[src/rtl/mem_arb_if.sv]
// rtl/mem_arb_if.sv - fetch, load/store and memory-side signals of the MP-8 memory arbiter
interface mem_arb_if #(
    parameter int AW = 5,
    parameter int DW = 8
);
    logic          f_req;
    logic [AW-1:0] f_addr;
    logic          f_gnt;
    logic          f_valid;
    logic [DW-1:0] f_rdata;

    logic          d_req;
    logic          d_we;
    logic [AW-1:0] d_addr;
    logic [DW-1:0] d_wdata;
    logic          d_gnt;
    logic          d_valid;
    logic [DW-1:0] d_rdata;

    logic [AW-1:0] mem_addr;
    logic [DW-1:0] mem_wd;
    logic          mem_we;
    logic [DW-1:0] mem_rd;

    logic          busy;

    modport slave (
        input  f_req, f_addr, d_req, d_we, d_addr, d_wdata, mem_rd,
        output f_gnt, f_valid, f_rdata, d_gnt, d_valid, d_rdata,
               mem_addr, mem_wd, mem_we, busy
    );

    modport master (
        output f_req, f_addr, d_req, d_we, d_addr, d_wdata, mem_rd,
        input  f_gnt, f_valid, f_rdata, d_gnt, d_valid, d_rdata,
               mem_addr, mem_wd, mem_we, busy
    );
endinterface

[src/rtl/mem_arb.sv]
// rtl/mem_arb.sv - two-port arbiter/sequencer for the MP-8 32x8 memory; MEM_ARB_RR_EN selects round-robin on contention
module mem_arb #(
    parameter int AW = 5,
    parameter int DW = 8
) (
    input  logic      CLK,
    input  logic      RESET,
    mem_arb_if.slave  bus
);
    typedef enum logic [1:0] {
        IDLE  = 2'd0,
        ACC_F = 2'd1,
        ACC_D = 2'd2
    } state_t;

    state_t state;
    state_t state_nxt;
    logic   last_gnt;
    logic   pick_f;

`ifdef MEM_ARB_RR_EN
    // last_gnt=1 means data was served last, so fetch takes the contested slot
    assign pick_f = last_gnt;
`else
    assign pick_f = 1'b0 & last_gnt;
`endif

    // The port being served is masked, so a held request waits one cycle
    always_comb begin
        state_nxt = IDLE;
        case (state)
            IDLE: begin
                if (bus.f_req && bus.d_req) state_nxt = pick_f ? ACC_F : ACC_D;
                else if (bus.f_req)         state_nxt = ACC_F;
                else if (bus.d_req)         state_nxt = ACC_D;
            end
            ACC_F:   if (bus.d_req) state_nxt = ACC_D;
            ACC_D:   if (bus.f_req) state_nxt = ACC_F;
            default: state_nxt = IDLE;
        endcase
    end

    always_ff @(posedge CLK) begin
        if (RESET) begin
            state       <= IDLE;
            last_gnt    <= 1'b0;
            bus.f_gnt   <= 1'b0;
            bus.d_gnt   <= 1'b0;
            bus.busy    <= 1'b0;
            bus.f_valid <= 1'b0;
            bus.d_valid <= 1'b0;
            bus.f_rdata <= '0;
            bus.d_rdata <= '0;
        end else begin
            state       <= state_nxt;
            bus.f_gnt   <= (state_nxt == ACC_F);
            bus.d_gnt   <= (state_nxt == ACC_D);
            bus.busy    <= (state_nxt != IDLE);
            if (state_nxt == ACC_F)      last_gnt <= 1'b0;
            else if (state_nxt == ACC_D) last_gnt <= 1'b1;
            bus.f_valid <= bus.f_gnt;
            bus.d_valid <= bus.d_gnt;
            if (bus.f_gnt) bus.f_rdata <= bus.mem_rd;
            if (bus.d_gnt) bus.d_rdata <= bus.mem_rd;
        end
    end

    // Memory lines follow the granted port only; a write in a reset cycle is dropped
    assign bus.mem_addr = bus.f_gnt ? bus.f_addr : (bus.d_gnt ? bus.d_addr : '0);
    assign bus.mem_wd   = bus.d_gnt ? bus.d_wdata : '0;
    assign bus.mem_we   = bus.d_gnt & bus.d_we & ~RESET;
endmodule

[src/flat_wrapper.sv]
// flat-port wrapper written by rule: the top's interface ports become plain ports
module mem_arb_flat 
#(
    parameter int AW = 5,
    parameter int DW = 8
)
  (CLK, RESET, bus_f_req, bus_f_addr, bus_d_req, bus_d_we, bus_d_addr, bus_d_wdata, bus_mem_rd, bus_f_gnt, bus_f_valid, bus_f_rdata, bus_d_gnt, bus_d_valid, bus_d_rdata, bus_mem_addr, bus_mem_wd, bus_mem_we, bus_busy);
  mem_arb_if #(.AW(AW), .DW(DW)) bus_i ();
  input  logic CLK;
  input  logic RESET;
  input wire logic [$bits(bus_i.f_req)-1:0] bus_f_req;
  input wire logic [$bits(bus_i.f_addr)-1:0] bus_f_addr;
  input wire logic [$bits(bus_i.d_req)-1:0] bus_d_req;
  input wire logic [$bits(bus_i.d_we)-1:0] bus_d_we;
  input wire logic [$bits(bus_i.d_addr)-1:0] bus_d_addr;
  input wire logic [$bits(bus_i.d_wdata)-1:0] bus_d_wdata;
  input wire logic [$bits(bus_i.mem_rd)-1:0] bus_mem_rd;
  output wire logic [$bits(bus_i.f_gnt)-1:0] bus_f_gnt;
  output wire logic [$bits(bus_i.f_valid)-1:0] bus_f_valid;
  output wire logic [$bits(bus_i.f_rdata)-1:0] bus_f_rdata;
  output wire logic [$bits(bus_i.d_gnt)-1:0] bus_d_gnt;
  output wire logic [$bits(bus_i.d_valid)-1:0] bus_d_valid;
  output wire logic [$bits(bus_i.d_rdata)-1:0] bus_d_rdata;
  output wire logic [$bits(bus_i.mem_addr)-1:0] bus_mem_addr;
  output wire logic [$bits(bus_i.mem_wd)-1:0] bus_mem_wd;
  output wire logic [$bits(bus_i.mem_we)-1:0] bus_mem_we;
  output wire logic [$bits(bus_i.busy)-1:0] bus_busy;
  assign bus_i.f_req = bus_f_req;
  assign bus_i.f_addr = bus_f_addr;
  assign bus_i.d_req = bus_d_req;
  assign bus_i.d_we = bus_d_we;
  assign bus_i.d_addr = bus_d_addr;
  assign bus_i.d_wdata = bus_d_wdata;
  assign bus_i.mem_rd = bus_mem_rd;
  assign bus_f_gnt = bus_i.f_gnt;
  assign bus_f_valid = bus_i.f_valid;
  assign bus_f_rdata = bus_i.f_rdata;
  assign bus_d_gnt = bus_i.d_gnt;
  assign bus_d_valid = bus_i.d_valid;
  assign bus_d_rdata = bus_i.d_rdata;
  assign bus_mem_addr = bus_i.mem_addr;
  assign bus_mem_wd = bus_i.mem_wd;
  assign bus_mem_we = bus_i.mem_we;
  assign bus_busy = bus_i.busy;
  mem_arb #(.AW(AW), .DW(DW)) u_core (.CLK(CLK), .RESET(RESET), .bus(bus_i));
endmodule
[config.mk]
export PLATFORM = asap7
export DESIGN_NAME = mem_arb_flat
export DESIGN_NICKNAME = d
export VERILOG_FILES = /design/src/rtl/mem_arb_if.sv /design/src/rtl/mem_arb.sv /design/src/flat_wrapper.sv
export SDC_FILE = /design/constraint.sdc
export NUM_CORES = 1
export LEC_CHECK = 0
export CORE_MARGIN = 1.5
export CORE_UTILIZATION = 46
export CORNER = TC
export CTS_BUF_LIST = BUFx16f_ASAP7_75t_R
export DETAILED_ROUTE_END_ITERATION = 10
export DONT_BUFFER_PORTS = 1
export HOLD_SLACK_MARGIN = 6.0
export PLACE_DENSITY = 0.7
export SLEW_MARGIN = 20
export SYNTH_ARGS = -nofsm -noshare
export SYNTH_HDL_FRONTEND = slang
export SYNTH_SLANG_ARGS = --single-unit
[constraint.sdc]
# times in ps, capacitances in fF
create_clock -name CLK -period 415 [get_ports CLK]
set_input_delay 20.75 -clock CLK [delete_from_list [all_inputs] [get_ports CLK]]
set_output_delay 20.75 -clock CLK [all_outputs]
set_load 3 [all_outputs]
Word level (Yosys, flattened, before mapping)
Cells that the tools add are included.
{"block": "op_classes", "eq_ne": 4, "bitwise_logic": 3, "n_reduce_logical": 3, "n_mux": 8}
{"operator": "2-to-1 mux 5 bit", "count": 2}
{"operator": "2-to-1 mux 8 bit", "count": 1}
{"operator": "2-to-1 mux 2 bit", "count": 3}
{"operator": "case mux 2 bit (3 select lines)", "count": 1}
{"operator": "== test 2 x 1 -> 1 bit, second input constant", "count": 2}
{"operator": "== test 2 bit, second input constant", "count": 2}
{"operator": "AND 1 bit", "count": 2}
{"operator": "logical NOT 2 bit", "count": 1}
{"operator": "nonzero test 2 bit", "count": 1}
{"operator": "logical AND 1 bit", "count": 1}
{"operator": "2-to-1 mux 1 bit", "count": 1}
{"operator": "inverter 1 bit", "count": 1}
{"block": "totals", "register_bits": 23, "in_bits": 31, "wordCells": 26}

Depth between registers and ports, before layout
Gate-level depths: netlist of the first run.
{"block": "depth", "depth_word": 5, "depth_mapped": 3, "ltp_nobuf": 3}

Worst setup path after synthesis of the first run
Ideal clock, no wire load.
{"block": "synth_path", "kind": "reg-to-output", "start": "reg, netlist name u_core.bus.f_gnt", "end": "out bus_mem_addr[0]", "stages_incl_launch_ff": 4, "n_path_buf": 1, "arrival_ps": 145.3, "path_slack_ps": 249.0, "required_ps": 394.2, "path_cell_list": "DFFHQNx1 INVx1 BUFx4f AO22x2"}
{"block": "synth_between", "elab_chain_cells": 1}
{"item": "2-to-1 mux 5 bit", "line_no": "mem_arb.sv:69", "text": "assign bus.mem_addr = bus.f_gnt ? bus.f_addr : (bus.d_gnt ? bus.d_addr : '0);"}
{"item": "end: declaration", "line_no": "flat_wrapper.sv:24", "text": "output wire logic [$bits(bus_i.mem_addr)-1:0] bus_mem_addr;"}
Every way passes these cells.

==> out/metrics.cfg, run 1 <==
[status]
status=finished clean

[place]
port_buffers=0
gp_congestion=0.505
placed_area_um2=13.9
dpl.hpwl_um=259

[timing]
post-route-min-period_ps=274
report.final.slew_viol_count=0
setup_tns_ps=0
finalSetupViolCount=0
whs_ps=7.89
finalHoldViolCount=0
worst_pin_slew_ps=113
fmax_mhz=3650
relSlewSlack_pct=64.6
fin_crit_sh_pct=66.1
skew_ps=0.684
rsz0062_at_grt=false

[cells_and_area]
post-route-util_pct=55.7
final_area_um2=15.3
layout_common_cells=INVx1, DFFHQNx1, OR2x2, OA211x2, AND2x2
fillCellCount=144
drive_gt1_share_pct=55.1
syn_to_final_growth_pct=13.9
nets=139
num_antenna_cells=0

[synthesis]
postSynthCellCount=103
synth_area_leaders=DFFHQNx1, OA211x2, OR2x2, AND2x2, INVx1
synth_top_area_cell=DFFHQNx1
ys_types=17
ys_warn_count=1
netlist.area_leader.share_pct=45.7
synth-seq-area-share_pct=45.7
syn-cell-area_um2=13.4
syn-num-nets=134
avgSynthCellArea_um2=0.130
ys_seq_elements=21

[pwr]
combPwrFrac_pct=12.2
internal-power_mw=0.123
power_frac_seq_pct=42.2
p_clk_share_pct=45.5
swShare_pct=22.4
p_leak_nw=14.0
power_mw=0.159
netSwitchingPower_mw=0.0355
p_per_area_nw_per_um2=10400
ir_worst_vdd_v=0.00526

[critical_path]
rrSetupSlack_ps=184
worst_ep_arrival_time_ps=254
worstPathMaxFanout=18
cp.required_ps=394
endpoint_kind=output pin
critPathKind=flip-flop to output pin
worstReg2RegStart=u_core.bus.f_gnt
cp-start-kind=flip-flop
r2r-end=u_core.bus.f_rdata[7]
reg2regPathDepth=3

[worst_hold_path]
whs_path_depth=2
hold_path_class=input pin to flip-flop
hold_path_startpoint=RESET
min_to=u_core.bus.f_valid

[routing]
vias=887
wl_m3_um=106
drt_iter0_markers=45
drc=0
avgViaCountPerCell=6.12
drtAntennaViolNets=0
wl_m2_um=94
avgRoutedWirePerCell_um=2.13
first_pass_iters=2
dr_wl_m4_um=34
routed_wl_um=309

[run]
maxCapViolCount=0

[clock_tree]
clkTransAtPathRegs_ps=10
clk_latency_ps=35
clockBufferDepth=2
cts_resized=0
h-tree-depth=1
postCtsSetupBuffers=0
cts_made_buffers=3
root_buffer=BUFx16f
cts_sinks=21
cts_tree=done
cts_hold_buf=5

[floorplanning]
fp.coreArea_um2=27.4
pin_count=66
core.rowCount=19
initial_core_util_pct=48.9
die_w_um=8.40
fp.dieArea_um2=70.5
die_h_um=8.40

[global_routing]
grt_first_pass_wirelength_um=442
grt_overflow=0
grt_max_degree=19
grt_pass1_vias=882
grt_use_total_pct=5.16

-- per-stage QoR --
step           std cells  worst slack, ps
5_1_grt              145              131
2_1_floorplan        103              249
3_5_place_dp         136              178
6_report             145              141
3_3_place_gp         136              182
4_1_cts              145              139
-- flip-flops by register name (all words and copies together), names as in the netlist --
| register | flops |
|---|---|
| u_core.bus.f_valid | 1 |
| u_core.bus.f_rdata | 8 |
| u_core.bus.d_valid | 1 |
| u_core.bus.f_gnt | 1 |
| u_core.state | 1 |
| u_core.bus.d_rdata | 8 |
| u_core.bus.busy | 1 |
-- synthesized netlist by cell type (all sizes together) --
cell type	instances
BUF	5
AND4	1
NOR2	3
OR2	15
AO22	5
INV	22
NAND2	2
DFFHQN	21
AOI21	1
AND2	12
OA21	1
OA211	15
-- kinds of logic after synthesis --
logic type | after synthesis | share of synthesized area (%)
compound gates | 22 | 20.1
buf+inv | 27 | 12.1
flops | 21 | 45.7
simple gates | 33 | 22.1
-- final cells by class --
class / count / area, um2 / share of cell area, %
multi-input combinational: 55 / 5.66 / 37.1
clock inverter: 1 / 0.0437 / 0.287
timing repair buffer: 5 / 0.365 / 2.39
inverter: 22 / 1.01 / 6.59
sequential: 21 / 6.12 / 40.1
tap: 38 / 1.11 / 7.26
clock buffer: 3 / 0.962 / 6.30
-- per-layer routing --
metal	GRT usage, %	up-vias	share of wire [%]
M3	8.19	76	34
M6	0	0	0
M7	0	-	0
M5	5.71	0	24
M2	9.07	424	30
M4	3.13	54	11
M1	-	333	-
-- worst max-delay path: stages, from the launching register on --
cell      delay, ps
DFFHQNx1         88
INVx2            51
AND2x2           42
AO22x2           34
-- power by group through the flow --
stage | clock (mW) | combinational (mW) | sequential, mW
after floorplan | 0 | 0.0190 | 0.0676
after global placement | 0 | 0.0184 | 0.0684
after detailed placement | 0 | 0.0185 | 0.0684
after CTS | 0.0729 | 0.0198 | 0.0671
after global routing | 0.0748 | 0.0204 | 0.0672
final | 0.0723 | 0.0194 | 0.0671
-- how the worst max path moves through the flow --
| stage | start | end | slack (ps) | cells after the start |
|---|---|---|---|---|
| 5_1_grt | u_core.state[1] | bus_mem_addr[0] | 131 | 3 |
| 6_report | u_core.state[1] | bus_mem_addr[4] | 141 | 3 |
| 2_1_floorplan | u_core.bus.f_gnt | bus_mem_addr[0] | 249 | 3 |
| 4_1_cts | u_core.state[1] | bus_mem_addr[4] | 139 | 3 |
| 3_5_place_dp | u_core.bus.f_gnt | u_core.bus.f_rdata[7] | 178 | 3 |
| 3_3_place_gp | u_core.bus.f_gnt | u_core.bus.f_rdata[7] | 182 | 3 |
No activity file was read; power rests on OpenSTA's default activity.
==> run 2, diff against run 1 <==
Settings changed: PLACE_DENSITY 0.7 to 0.73.
Clock period 415 ps to 250 ps, I/O delays scaled along.
==> out/metrics.cfg, run 2 (synthesis results as in run 1) <==
[status]
status=finished clean

[critical_path]
cp-start-kind=flip-flop
rrSetupSlack_ps=72  ; -112 ps
worstPathMaxFanout=18  ; unchanged
slowest_stage=DFFHQNx1
worst_ep_arrival_time_ps=200  ; -53 ps
cp.buffers_inverters=1  ; unchanged
critPathKind=flip-flop to output pin
max_stage_delay_ps=56  ; -32 ps
cp.required_ps=238  ; -157 ps
crit_chain=INVx2 -> AND2x2 -> AO22x2
cpLargestDelayFamily=flip-flops
endpoint_kind=output pin

[floorplanning]
die_w_um=8.40  ; unchanged
core.rowCount=19  ; unchanged
pin_count=66  ; unchanged
die_h_um=8.40  ; unchanged
fp.coreArea_um2=27.4  ; unchanged
fp.dieArea_um2=70.5  ; unchanged
initial_core_util_pct=48.9  ; unchanged

[clock_tree]
cts_sinks=21  ; unchanged
cts_hold_buf=8  ; +3
postCtsSetupBuffers=0  ; unchanged
h-tree-depth=1  ; unchanged
cts_resized=0  ; unchanged
clkTransAtPathRegs_ps=10  ; about the same
root_buffer=BUFx16f
cts_tree=done
clk_latency_ps=36  ; about the same
cts_made_buffers=3  ; unchanged
clockBufferDepth=2  ; unchanged

[timing]
worst_pin_slew_ps=112  ; -1.90 ps
fin_crit_sh_pct=85.1
rsz0062_at_grt=false
finalSetupViolCount=0  ; unchanged
fmax_mhz=4700
setup_tns_ps=0  ; unchanged
post-route-worst-setup-slack_ps=37.2  ; -104 ps
report.final.slew_viol_count=0  ; unchanged
post-route-min-period_ps=213
skew_ps=1.71  ; +1.03 ps
relSlewSlack_pct=65.1  ; +0.59 points
finalHoldViolCount=0  ; unchanged

[worst_hold_path]
hold_path_class=input pin to flip-flop

[cells_and_area]
top_regs=u_core.bus.d_rdata (8), u_core.bus.f_rdata (8)
final_area_um2=15.7  ; +2.6%
syn_to_final_growth_pct=16.9
nets=144  ; +3.6%
drive_gt1_share_pct=57.1  ; +2.0 points
fin_cells=150  ; +3.4%
layout_common_cells=INVx1, DFFHQNx1, OR2x2, OA211x2, AND2x2
num_antenna_cells=0  ; unchanged

[pwr]
p_per_area_nw_per_um2=16900  ; +63%
ir_worst_vdd_v=0.0123  ; +130%
power_mw=0.265  ; +67%
p_leak_nw=14.5  ; +3.6%

[global_routing]
grt_use_total_pct=5.07  ; -0.093 points
grt_overflow=0  ; unchanged
grt_pass1_vias=892  ; +1.1%
grt_max_degree=19  ; unchanged
grt_first_pass_wirelength_um=444  ; +0.45%

[routing]
first_pass_iters=3  ; +1
avgRoutedWirePerCell_um=2.03  ; -4.6%
drc=0  ; unchanged
routed_wl_um=305  ; -1.3%
vias=901  ; +1.6%
drtAntennaViolNets=0  ; unchanged
drt_iter0_markers=8  ; -82%
avgViaCountPerCell=6.01  ; -1.8%

[place]
pre_cts_slack_ps=69.7  ; -109 ps
placed_area_um2=14.1  ; +1.3%
dpl.hpwl_um=243  ; -6.0%
port_buffers=0  ; unchanged
gp_congestion=0.494  ; -2.2%
dp_cells=138  ; +1.5%

[run]
maxCapViolCount=0  ; unchanged

-- run 2: changes by cell type in the layout (fill, tap and decap cells not counted) --
cell   change
BUFx3      +2
BUFx2      +3
-- run 2: tightest hold or removal path: stages --
cell and delay [ps]:
BUFx2 16, AND4x1 16, BUFx2 17
-- run 2: layout make-up --
| cell class | instances | area (um2) |
|---|---|---|
| clock buffers | 3 | 0.962 |
| clock inverters | 1 | 0.0437 |
| fillers | 139 | 11.8 |
| inverters | 22 | 1.01 |
| multi-input cells | 55 | 5.66 |
| flip-flops and latches | 21 | 6.12 |
| well taps | 38 | 1.11 |
| repair buffers | 10 | 0.758 |
-- run 2: report_power, final --
| part | switching [mW] | internal (mW) |
|---|---|---|
| registers | 0.00179 | 0.108 |
| clock network | 0.0361 | 0.0838 |
| logic | 0.0217 | 0.0139 |
| total | 0.0596 | 0.206 |
-- run 2: worst paths after layout --
check,end,start,cells after the start
hold / removal,u_core.bus.f_gnt,bus_f_req,3
setup / recovery,bus_mem_addr[3],u_core.state[1],3
hold reg to reg,u_core.bus.f_valid,u_core.bus.f_gnt,2
setup reg to reg,u_core.bus.f_rdata[7],u_core.bus.f_gnt,3
-- run 2: routing by layer --
metal / global-route usage, % / wire [um] / up-vias
M1: - / - / 343
M2: 8.54 / 91 / 423
M3: 9.90 / 123 / 86
M4: 3.78 / 36 / 49
M5: 2.82 / 53 / 0
M6: 0 / 0 / 0
M7: 0 / 0 / -
-- run 2: through the flow --
| stage | utilization (%) | hold WS, ps |
|---|---|---|
| after global routing | 57.1 | 14.1 |
| after global placement | 51.3 | 7.95 |
| after CTS | 57.1 | 13.6 |
| after detailed placement | 51.3 | 8.21 |
| after floorplan | - | 7.21 |
| final | 57.1 | 14.1 |
